**src/rtl/edge_cycle_tracker_if.sv**
```systemverilog
// Bus between the edge tracker and its environment: the tracked signal,
// control levels, and the registered edge/marker/status outputs.
interface edge_cycle_tracker_if #(
    parameter int unsigned CNT_W = 8
);
    logic             sig_in;
    logic             enable;
    logic             clear;
    logic             edge_pulse;
    logic             plus_pulse;
    logic             minus_pulse;
    logic [CNT_W-1:0] cyc_count;
    logic             done;
    logic             timeout_err;
    logic [1:0]       state;

    modport master (
        output sig_in, enable, clear,
        input  edge_pulse, plus_pulse, minus_pulse, cyc_count, done, timeout_err, state
    );

    modport slave (
        input  sig_in, enable, clear,
        output edge_pulse, plus_pulse, minus_pulse, cyc_count, done, timeout_err, state
    );
endinterface

```
**src/rtl/edge_cycle_tracker.sv**
```systemverilog
// Tracks rising edges of an asynchronous toggling signal: resynchronises it,
// counts edges with even/odd markers, flags LIMIT overrun and stalls.
module edge_cycle_tracker #(
    parameter int unsigned CNT_W   = 8,
    parameter int unsigned LIMIT   = 20,
    parameter int unsigned TIMEOUT = 64
) (
    input  logic               clk,
    input  logic               rst,
    edge_cycle_tracker_if.slave bus
);

    localparam int unsigned        WDOG_W    = 16;
    localparam logic [CNT_W-1:0]   LIMIT_V   = CNT_W'(LIMIT);
    localparam logic [WDOG_W-1:0]  WDOG_LAST = WDOG_W'(TIMEOUT - 1);

    typedef enum logic [1:0] {
        IDLE = 2'd0,
        RUN  = 2'd1,
        DONE = 2'd2,
        ERR  = 2'd3
    } state_t;

    state_t              state_q, state_d;
    logic                sync0_q, sync1_q, prev_q;
    logic                rise_c;
    logic [CNT_W-1:0]    count_q, count_d;
    logic [WDOG_W-1:0]   wdog_q, wdog_d;
    logic                done_q, done_d;
    logic                terr_q, terr_d;
    logic                plus_q, plus_d;
    logic                minus_q, minus_d;
    logic                edge_q;

    // Two-flop synchroniser plus history flop for rising-edge detection.
    always_ff @(posedge clk or posedge rst) begin
        if (rst) begin
            sync0_q <= 1'b0;
            sync1_q <= 1'b0;
            prev_q  <= 1'b0;
        end else begin
            sync0_q <= bus.sig_in;
            sync1_q <= sync0_q;
            prev_q  <= sync1_q;
        end
    end

    assign rise_c = sync1_q & ~prev_q;

    // State, counters and registered outputs.
    always_ff @(posedge clk or posedge rst) begin
        if (rst) begin
            state_q <= IDLE;
            count_q <= '0;
            wdog_q  <= '0;
            done_q  <= 1'b0;
            terr_q  <= 1'b0;
            plus_q  <= 1'b0;
            minus_q <= 1'b0;
            edge_q  <= 1'b0;
        end else begin
            state_q <= state_d;
            count_q <= count_d;
            wdog_q  <= wdog_d;
            done_q  <= done_d;
            terr_q  <= terr_d;
            plus_q  <= plus_d;
            minus_q <= minus_d;
            edge_q  <= rise_c;
        end
    end

    // Next-state logic; clear beats pause, pause beats a rise, a rise beats expiry.
    always_comb begin
        state_d = state_q;
        count_d = count_q;
        wdog_d  = wdog_q;
        done_d  = done_q;
        terr_d  = terr_q;
        plus_d  = 1'b0;
        minus_d = 1'b0;

        if (bus.clear) begin
            state_d = IDLE;
            count_d = '0;
            wdog_d  = '0;
            done_d  = 1'b0;
            terr_d  = 1'b0;
        end else begin
            case (state_q)
                IDLE: begin
                    wdog_d = '0;
                    if (bus.enable) begin
                        state_d = RUN;
                    end
                end
                RUN: begin
                    if (!bus.enable) begin
                        state_d = IDLE;
                        wdog_d  = '0;
                    end else if (rise_c) begin
                        count_d = count_q + CNT_W'(1);
                        wdog_d  = '0;
                        plus_d  = ~count_d[0];
                        minus_d = count_d[0];
                        if (count_d > LIMIT_V) begin
                            state_d = DONE;
                            done_d  = 1'b1;
                        end
                    end else if (wdog_q == WDOG_LAST) begin
                        state_d = ERR;
                        terr_d  = 1'b1;
                        wdog_d  = '0;
                    end else begin
                        wdog_d = wdog_q + WDOG_W'(1);
                    end
                end
                default: begin
                end
            endcase
        end
    end

    assign bus.edge_pulse  = edge_q;
    assign bus.plus_pulse  = plus_q;
    assign bus.minus_pulse = minus_q;
    assign bus.cyc_count   = count_q;
    assign bus.done        = done_q;
    assign bus.timeout_err = terr_q;
    assign bus.state       = state_q;

endmodule

```
**src/flat_wrapper.sv**
```systemverilog
// flat-port wrapper written by rule: the top's interface ports become plain ports
module edge_cycle_tracker_flat 
#(
    parameter int unsigned CNT_W   = 8,
    parameter int unsigned LIMIT   = 20,
    parameter int unsigned TIMEOUT = 64
)
  (clk, rst, bus_sig_in, bus_enable, bus_clear, bus_edge_pulse, bus_plus_pulse, bus_minus_pulse, bus_cyc_count, bus_done, bus_timeout_err, bus_state);
  edge_cycle_tracker_if #(.CNT_W(CNT_W)) bus_i ();
  input  logic clk;
  input  logic rst;
  input wire logic [$bits(bus_i.sig_in)-1:0] bus_sig_in;
  input wire logic [$bits(bus_i.enable)-1:0] bus_enable;
  input wire logic [$bits(bus_i.clear)-1:0] bus_clear;
  output wire logic [$bits(bus_i.edge_pulse)-1:0] bus_edge_pulse;
  output wire logic [$bits(bus_i.plus_pulse)-1:0] bus_plus_pulse;
  output wire logic [$bits(bus_i.minus_pulse)-1:0] bus_minus_pulse;
  output wire logic [$bits(bus_i.cyc_count)-1:0] bus_cyc_count;
  output wire logic [$bits(bus_i.done)-1:0] bus_done;
  output wire logic [$bits(bus_i.timeout_err)-1:0] bus_timeout_err;
  output wire logic [$bits(bus_i.state)-1:0] bus_state;
  assign bus_i.sig_in = bus_sig_in;
  assign bus_i.enable = bus_enable;
  assign bus_i.clear = bus_clear;
  assign bus_edge_pulse = bus_i.edge_pulse;
  assign bus_plus_pulse = bus_i.plus_pulse;
  assign bus_minus_pulse = bus_i.minus_pulse;
  assign bus_cyc_count = bus_i.cyc_count;
  assign bus_done = bus_i.done;
  assign bus_timeout_err = bus_i.timeout_err;
  assign bus_state = bus_i.state;
  edge_cycle_tracker #(.CNT_W(CNT_W), .LIMIT(LIMIT), .TIMEOUT(TIMEOUT)) u_core (.clk(clk), .rst(rst), .bus(bus_i));
endmodule
```
**config.mk**
```make
export PLATFORM = ihp-sg13g2
export DESIGN_NAME = edge_cycle_tracker_flat
export DESIGN_NICKNAME = d
export VERILOG_FILES = /design/src/rtl/edge_cycle_tracker_if.sv /design/src/rtl/edge_cycle_tracker.sv /design/src/flat_wrapper.sv
export SDC_FILE = /design/constraint.sdc
export NUM_CORES = 1
export LEC_CHECK = 0
export BUFFER_PORTS_ARGS = -buffer_cell sg13g2_buf_2
export CAP_MARGIN = 25
export CELL_PAD_IN_SITES_DETAIL_PLACEMENT = 1
export CELL_PAD_IN_SITES_GLOBAL_PLACEMENT = 2
export CORE_ASPECT_RATIO = 0.9
export CORE_UTILIZATION = 42
export CTS_CLUSTER_SIZE = 6
export DETAILED_ROUTE_END_ITERATION = 16
export GPL_ROUTABILITY_DRIVEN = 0
export HOLD_SLACK_MARGIN = 0.02
export PLACE_DENSITY_LB_ADDON = 0.1
export SLEW_MARGIN = 10
export SYNTH_ARGS = -nofsm -noshare
export SYNTH_HDL_FRONTEND = slang
export SYNTH_SLANG_ARGS = --single-unit
```
**constraint.sdc**
```tcl
create_clock -name clk -period 1.74 [get_ports clk]
set_clock_uncertainty 0.15 [all_clocks]
set_input_delay 0.348 -clock clk [delete_from_list [all_inputs] [get_ports clk]]
set_output_delay 0.348 -clock clk [all_outputs]
set_load 0.005 [all_outputs]
```
==> results.toml, run 1 <==
[pwr]
powerDensity_nw_per_um2 = 421
vdd_drop_max_v = 0.00330
cellLeakagePower_nw = 229

[synthesis]
yosysWarnings = 1
synth.avg_cell_area_um2 = 16.9
synth.cell_area_um2 = 3260
postSynthCellCount = 193
netlist.area_leader.share = 0.510
synth_nets = 198
synth_area_leaders = "dfrbpq_1, o21ai_1, nand3_1"
yosysMostFrequentCell = "dfrbpq_1"
ys_seq_elements = 34
ys.flop_type = "dfrbpq_1"
synth-seq-area-share = 0.510
synth_common_cells = "dfrbpq_1, o21ai_1, inv_1"
yosysTopAreaCell = "dfrbpq_1"
ys_types = 31

[die]
io_pins = 20
dieArea_um2 = 15200
core_area_um2 = 7350
initial_core_util = 0.444
die_h_um = 119
die_w_um = 128
taps = 0
rows = 21

[sta]
fmax_mhz = 722
period_needed_ns = 1.38
tns_ns = 0
period_share = 0.796
worstMarginPinSlew_ns = 0.379
slew_headroom = 0.849
setup_violations = 0
setup_ws_ns = 0.355
finalHoldViolations = 0
final_max_slew_viol_count = 0
rsz0062_at_grt = "no"
drv_fanout = 0

[clock_network]
insertion_delay_ns = 0.23
cts_buffer_depth = 2
hold_buffers = 0
cts_sinks = 34
clk_pin_slew_ns = 0.04
cts_resized = 0
cts_tree = "built"
root_buffer = "buf_4"
htreeDepth = 3
cts_inserted_buffers = 9
cts_setup_buffers = 0

[setup_path]
reg2reg_from = "u_core.bus.state[0]$_DFFE_PP0P_"
required_ns = 1.68
r2r_setup_slack_ns = 0.36
rr_worst_depth = 6
cp.arrival_ns = 1.33
rr_endpoint = "u_core.wdog_q[10]$_DFFE_PP0P_"
worstPathCellList = "nand3b_1 -> buf_1 -> nor3_2 -> buf_1 -> a21oi_1 -> o21ai_1"
startpoint = "u_core.bus.state[0]$_DFFE_PP0P_"
critPathMaxStageDelay_ns = 0.23
slowest_stage = "dfrbpq_1"
crit_path_frequent_cell = "buf_1"
path_class = "flop to flop"
endpoint_kind = "flop"
start_kind = "flop"
crit_end = "u_core.wdog_q[10]$_DFFE_PP0P_"
worstPathMaxFanout = 8

[drt]
wl_per_cell_um = 27.6
drc = 0
drt-initial-drc-count = 62
via_per_inst = 6.73
drt_pre_antenna_iters = 4
via_count = 1555
routed_wirelength_mm = 6.38
postRouteAntennaNets = 0

[grt]
antenna_found_initial = 0
grt_usage = 0.0628
grt_pass1_vias = 1683
grt_pass1_wl_mm = 10.5
grt_max_degree = 9
gr-total-overflow = 0

[cells_and_area]
multi_input_area_um2 = 1420
num-fill-cells = 496
area_delta_synth_final_pct = 10.2
finalNetCount = 232
final-seq-area_um2 = 1670
drive_gt1_frac = 0.143
antenna_cells = 0

[flow_run]
max_cap_viol_count = 0

[place]
pre_cts_ws_ns = 0.133
place_hpwl_mm = 4.86
io_buffers = 19

[run_status]
status = "finished clean"

[hold_path]
hp-class = "flop to flop"
==> placed cells by master (no fill, tap or decap), drive strengths merged <==
cell and count:
buf 41, dfrbpq 34, o21ai 22, inv 20
nor2 12, nand3 12, nand2 11, nand4 8
a21o 8, and2 7, nor4 7, and4 5
mux2 5, nor2b 5, a21oi 5, nor3 5
or3 4, a22oi 4, nand2b 4, nand3b 3
or4 3, and3 2, xor2 2, xnor2 2
==> worst min-delay path by stage <==
| stage | cells past startpoint | endpoint | from |
|---|---|---|---|
| 2_1_floorplan | 0 | u_core.sync1_q$_DFF_PP0_ | u_core.sync0_q$_DFF_PP0_ |
| 3_3_place_gp | 0 | u_core.sync1_q$_DFF_PP0_ | u_core.sync0_q$_DFF_PP0_ |
| 3_5_place_dp | 0 | u_core.sync1_q$_DFF_PP0_ | u_core.sync0_q$_DFF_PP0_ |
| 4_1_cts | 1 | u_core.sync0_q$_DFF_PP0_ | bus_sig_in |
| 5_1_grt | 1 | u_core.sync0_q$_DFF_PP0_ | bus_sig_in |
| 6_report | 0 | u_core.sync1_q$_DFF_PP0_ | u_core.sync0_q$_DFF_PP0_ |
==> sequential cells by signal, indices dropped and copies added (netlist names) <==
| signal | count |
|---|---|
| u_core.wdog_q | 16 |
| u_core.bus.plus_pulse | 1 |
| u_core.bus.cyc_count | 8 |
| u_core.prev_q | 1 |
| u_core.bus.edge_pulse | 1 |
| u_core.bus.minus_pulse | 1 |
| u_core.bus.done | 1 |
| u_core.bus.state | 2 |
| u_core.bus.timeout_err | 1 |
| u_core.sync1_q | 1 |
| u_core.sync0_q | 1 |
==> where the power goes <==
part | switching (mW) | total, mW | internal [mW]
logic | 0.0349 | 0.0523 | 0.0174
registers | 0.00585 | 1.07 | 1.06
clock network | 0.194 | 0.394 | 0.200
total | 0.235 | 1.51 | 1.28
==> worst max-delay path: cells and delay by family, from the launching register on <==
family	cells	cell delay (ns)
buf+inv	2	0.36
simple gates	2	0.29
flops	1	0.23
compound gates	2	0.22
==> routing by layer <==
metal	vias to the layer above	part of all wire	wire length [um]	track usage
Metal4	9	0.015	97	0
Metal3	34	0.44	2810	0.103
Metal1	790	-	-	-
Metal5	-	0.0088	56	0
Metal2	722	0.54	3420	0.153
==> per-stage QoR <==
stage | utilization | instance area (um2) | hold WS (ns) | power (mW) | cells
global placement | 0.467 | 3430 | 0.0377 | 1.13 | 216
global route | 0.489 | 3600 | 0.0335 | 1.57 | 231
detailed placement | 0.467 | 3430 | 0.0388 | 1.13 | 216
CTS | 0.489 | 3600 | 0.0461 | 1.53 | 231
floorplan | - | 3260 | 0.0336 | 1.11 | 193
finish | 0.489 | 3600 | 0.0480 | 1.51 | 231
==> final cells by class <==
cell class              instances  area share
multi-input cells             136       0.395
inverters                      14      0.0217
flip-flops and latches         34       0.463
clock inverters                 6     0.00908
clock buffers                   9      0.0363
repair buffers                 32      0.0746
==> cell families after synthesis <==
group,after synthesis,share of synthesized area
AOI/OAI and AO/OA,39,0.119
xor gates and xnor gates,4,0.0178
buffers and inverters,23,0.0539
DFF,34,0.510
muxes,5,0.0278
and+or+nand+nor,88,0.271
(Power assumes the default switching activity.)
==> run 2, diff against run 1 <==
--- a/config.mk
+++ b/config.mk
@@ -10,7 +10,7 @@
 export CELL_PAD_IN_SITES_DETAIL_PLACEMENT = 1
 export CELL_PAD_IN_SITES_GLOBAL_PLACEMENT = 2
 export CORE_ASPECT_RATIO = 0.9
-export CORE_UTILIZATION = 42
+export CORE_UTILIZATION = 39
 export CTS_CLUSTER_SIZE = 6
 export DETAILED_ROUTE_END_ITERATION = 16
 export GPL_ROUTABILITY_DRIVEN = 0
==> constraint.sdc (replaced) <==
create_clock -name clk -period 1.3 [get_ports clk]
set_clock_uncertainty 0.15 [all_clocks]
set_input_delay 0.26 -clock clk [delete_from_list [all_inputs] [get_ports clk]]
set_output_delay 0.26 -clock clk [all_outputs]
set_load 0.005 [all_outputs]
==> results.toml, run 2 (synthesized netlist as in run 1, its figures left out) <==
[run_status]
status = "finished clean"

[drt]
routed_wirelength_mm = 6.70
drc = 0
drt_pre_antenna_iters = 4
postRouteAntennaNets = 0
wl_per_cell_um = 26.7
via_count = 1586
drt-initial-drc-count = 63
via_per_inst = 6.32

[place]
place_hpwl_mm = 5.15
io_buffers = 19
pre_cts_ws_ns = -0.0220
placed_cell_area_um2 = 3620

[clock_network]
cts_inserted_buffers = 9
clk_pin_slew_ns = 0.04
insertion_delay_ns = 0.23
cts_tree = "built"
htreeDepth = 3
cts_setup_buffers = 0
cts_buffer_depth = 2
cts_sinks = 34
root_buffer = "buf_4"

[die]
core_area_um2 = 7980
dieArea_um2 = 16000
die_w_um = 131
io_pins = 20
taps = 0
die_h_um = 122
rows = 22
initial_core_util = 0.409

[grt]
grt_pass1_wl_mm = 11.1
gr-total-overflow = 0
antenna_found_initial = 0
grt_pass1_vias = 1714
grt_usage = 0.0636
grt_max_degree = 9

[pwr]
vdd_drop_max_v = 0.00471
powerDensity_nw_per_um2 = 537
switching_power_uw = 322
pwr-share-clk = 0.260
comb_power_share = 0.041
p_int_mw = 1.72
cellLeakagePower_nw = 256
p_total_mw = 2.05
switching_share = 0.157
seq_power_share = 0.699

[setup_path]
r2r_setup_slack_ns = 0.05
endpoint_kind = "flop"
cp.arrival_ns = 1.20
rr_endpoint = "u_core.wdog_q[14]$_DFFE_PP0P_"
start_kind = "flop"
path_class = "flop to flop"
required_ns = 1.25
reg2reg_from = "u_core.wdog_q[3]$_DFFE_PP0P_"
rr_worst_depth = 5
worstPathMaxFanout = 4

[sta]
fmax_mhz = 799
period_needed_ns = 1.25
drv_fanout = 0
setup_violations = 0
finalHoldViolations = 0
slew_headroom = 0.904
worstMarginPinSlew_ns = 0.242
rsz0062_at_grt = "no"
setup_ws_ns = 0.0491
final_max_slew_viol_count = 0
period_share = 0.962

[cells_and_area]
final_cell_mix = "dfrbpq_1, buf_2, buf_1"
multi_input_area_um2 = 1430
drive_gt1_frac = 0.175
largest_register_ffs = 16
final-seq-area_um2 = 1670
antenna_cells = 0
num-fill-cells = 556
area_delta_synth_final_pct = 16.7
final_common_cell = "dfrbpq_1"
finalNetCount = 252
regMostFlops = "u_core.wdog_q"
stdcell_area_um2 = 3810

[hold_path]
hp-class = "flop to flop"
hp-start = "u_core.sync0_q$_DFF_PP0_"
worstHoldPathCells = 0
hold-path-endpoint = "u_core.sync1_q$_DFF_PP0_"

[flow_run]
max_cap_viol_count = 0
## run 2: cell count changes in the layout (fill, tap and decap cells not counted), sizes merged
cell,before,now
buf,41,60
dlygate4sd3,0,1
## run 2: critical path: stages, from the launching register on
cell	delay (ns)
dfrbpq_1	0.23
and4_1	0.21
nand4_1	0.22
buf_1	0.13
o21ai_1	0.11
a22oi_1	0.08
## run 2: worst max path at each step
stage | start | endpoint
3_3_place_gp | bus_clear | u_core.wdog_q[8]$_DFFE_PP0P_
2_1_floorplan | bus_clear | u_core.wdog_q[6]$_DFFE_PP0P_
3_5_place_dp | bus_clear | u_core.wdog_q[5]$_DFFE_PP0P_
5_1_grt | u_core.wdog_q[3]$_DFFE_PP0P_ | u_core.wdog_q[7]$_DFFE_PP0P_
6_report | u_core.wdog_q[3]$_DFFE_PP0P_ | u_core.wdog_q[14]$_DFFE_PP0P_
4_1_cts | u_core.bus.state[0]$_DFFE_PP0P_ | u_core.wdog_q[3]$_DFFE_PP0P_
## run 2: cell type report
cell class                 count  area share
timing repair buffer          52       0.124
clock buffer                   9      0.0343
multi-input combinational    136       0.374
inverter                      14      0.0205
sequential                    34       0.438
clock inverter                 6     0.00858
## run 2: what timing repair did
action / 4_1_cts / 5_1_grt
setup endpoints to repair: 0 / 8
gates resized for setup: 0 / 3
endpoints found under the hold margin: 1 / 0
hold buffers: 1 / 0
## run 2: routing by layer
metal   routed length (um)  global-route usage
Metal4                  75            0.000310
Metal2                3680               0.164
Metal3                2920              0.0997
Metal5                  27                   0
## run 2: stage by stage
| stage | setup TNS [ns] | hold WS, ns | util | instances |
|---|---|---|---|---|
| 2_1_floorplan | 0 | 0.0336 | - | 193 |
| 3_3_place_gp | 0 | 0.0404 | 0.454 | 235 |
| 3_5_place_dp | -0.0393 | 0.0426 | 0.454 | 235 |
| 4_1_cts | 0 | 0.0607 | 0.476 | 251 |
| 5_1_grt | 0 | 0.0648 | 0.477 | 251 |
| 6_report | 0 | 0.0611 | 0.477 | 251 |
## run 2: power by group through the flow
stage / clock [mW] / sequential [mW] / combinational [mW]
final: 0.533 / 1.43 / 0.0834
after global routing: 0.597 / 1.43 / 0.0941
after CTS: 0.547 / 1.43 / 0.0848
after detailed placement: 0 / 1.45 / 0.0822
after global placement: 0 / 1.45 / 0.0801
after floorplan: 0 / 1.44 / 0.0423
==> run 3, diff against run 2 <==
--- a/config.mk
+++ b/config.mk
@@ -16,6 +16,7 @@
 export GPL_ROUTABILITY_DRIVEN = 0
 export HOLD_SLACK_MARGIN = 0.02
 export PLACE_DENSITY_LB_ADDON = 0.1
+export REMOVE_ABC_BUFFERS = 1
 export SLEW_MARGIN = 10
 export SYNTH_ARGS = -nofsm -noshare
 export SYNTH_HDL_FRONTEND = slang
==> results.toml, run 3 (synthesized netlist as in run 1, its figures left out) <==
[die]
taps = 0
dieArea_um2 = 16000
rows = 22
die_w_um = 131
initial_core_util = 0.409
core_area_um2 = 7980
io_pins = 20
die_h_um = 122

[cells_and_area]
final_util = 0.481
drive_gt1_frac = 0.163
regMostFlops = "u_core.wdog_q"
area_delta_synth_final_pct = 17.6
num-fill-cells = 566
largest_register_ffs = 16
antenna_cells = 0
stdcell_area_um2 = 3840
final_cell_mix = "dfrbpq_1, buf_1, buf_2"
finalNetCount = 259
stdcell_count = 258
final_common_cell = "dfrbpq_1"

[drt]
postRouteAntennaNets = 0
via_per_inst = 6.35
wl_per_cell_um = 26.2
drt-initial-drc-count = 65
routed_wirelength_mm = 6.77
drc = 0
via_count = 1638
drt_pre_antenna_iters = 4

[setup_path]
cp.arrival_ns = 1.19
required_ns = 1.25
worstPathCellList = "nand3b_1 -> buf_2 -> nor3_2 -> buf_8 -> nand4_1 -> a22oi_1"
worstPathMaxFanout = 8
rr_endpoint = "u_core.wdog_q[13]$_DFFE_PP0P_"
slowest_stage = "dfrbpq_1"
path_delay_family = "simple AND/OR/NAND/NOR gates"
start_kind = "flop"
critPathMaxStageDelay_ns = 0.21
path_class = "flop to flop"
r2r_setup_slack_ns = 0.06
reg2reg_from = "u_core.bus.state[0]$_DFFE_PP0P_"
path_buf_inv = 2
endpoint_kind = "flop"
rr_worst_depth = 6

[sta]
slew_headroom = 0.897
final_max_slew_viol_count = 0
period_needed_ns = 1.24
period_share = 0.953
setup_violations = 0
drv_fanout = 0
tns_ns = 0
fmax_mhz = 807
finalHoldViolations = 0
worstMarginPinSlew_ns = 0.258

[run_status]
status = "finished clean"

[grt]
grt_usage = 0.0626
antenna_found_initial = 0
grt_max_degree = 9
gr-total-overflow = 0
grt_pass1_wl_mm = 11.0
grt_pass1_vias = 1769

[place]
dp.cells = 240
io_buffers = 19
place_hpwl_mm = 5.15
placed_cell_area_um2 = 3630

[hold_path]
hp-start = "u_core.sync0_q$_DFF_PP0_"
hold-path-endpoint = "u_core.sync1_q$_DFF_PP0_"
worstHoldPathCells = 0
hp-class = "flop to flop"

[clock_network]
root_buffer = "buf_4"
cts_buffer_depth = 2
insertion_delay_ns = 0.23
htreeDepth = 3
cts_sinks = 34
cts_tree = "built"
clk_pin_slew_ns = 0.04
cts_inserted_buffers = 9

[pwr]
powerDensity_nw_per_um2 = 534
p_total_mw = 2.05
vdd_drop_max_v = 0.00476
cellLeakagePower_nw = 248

[flow_run]
max_cap_viol_count = 0
[run 3: cell types whose count changed in the layout (fill, tap and decap cells not counted), sizes merged]
cell and delta:
buf +7
[run 3: stage by stage]
step                      hold slack [ns]  worst slack (ns)
after floorplan                    0.0336           -0.0360
after global placement             0.0414         -0.000587
after detailed placement           0.0368           -0.0743
after CTS                          0.0547            0.0441
after global routing               0.0585           -0.0205
final                              0.0501            0.0614
[run 3: where the power goes]
group	internal, mW	switching (mW)	total (mW)
Sequential	1.42	0.00612	1.43
Combinational	0.0325	0.0513	0.0838
Clock	0.267	0.271	0.538
[run 3: timing repair]
item / 4_1_cts / 5_1_grt
endpoints found under the hold margin: 1 / 0
setup buffers: 0 / 2
setup endpoints to repair: 0 / 10
hold buffers: 1 / 0
gates resized for setup: 0 / 8
[run 3: layout make-up]
| class | instances | area, um2 | area share |
|---|---|---|---|
| clock buffer | 9 | 131 | 0.0340 |
| sequential | 34 | 1670 | 0.435 |
| clock inverter | 6 | 32.7 | 0.00851 |
| multi-input combinational | 136 | 1420 | 0.371 |
| timing repair buffer | 59 | 501 | 0.130 |
| inverter | 14 | 81.6 | 0.0213 |
[run 3: layer usage]
metal,wire length [um],GRT usage,share of wire,vias to the layer above
Metal2,3440,0.153,0.51,783
Metal1,-,-,-,843
Metal4,79,0,0.012,0
Metal3,3250,0.105,0.48,12
Metal5,0,0,0,-
[run 3: how the worst max path moves through the flow]
stage,from,end,slack (ns),cells after the start
3_5_place_dp,bus_clear,u_core.wdog_q[2]$_DFFE_PP0P_,-0.07,7
6_report,u_core.bus.state[0]$_DFFE_PP0P_,u_core.wdog_q[13]$_DFFE_PP0P_,0.06,6
2_1_floorplan,bus_clear,u_core.wdog_q[6]$_DFFE_PP0P_,-0.04,4
4_1_cts,u_core.wdog_q[1]$_DFFE_PP0P_,u_core.wdog_q[6]$_DFFE_PP0P_,0.04,5
5_1_grt,u_core.bus.state[1]$_DFFE_PP0P_,u_core.wdog_q[10]$_DFFE_PP0P_,-0.02,5
3_3_place_gp,bus_clear,u_core.wdog_q[13]$_DFFE_PP0P_,-0.0006,7
[run 3: worst reg2reg max path, stage delays in order (launching register included)]
cell	delay, ns
dfrbpq_1	0.21
nand3b_1	0.14
buf_2	0.11
nor3_2	0.16
buf_8	0.14
nand4_1	0.10
a22oi_1	0.10
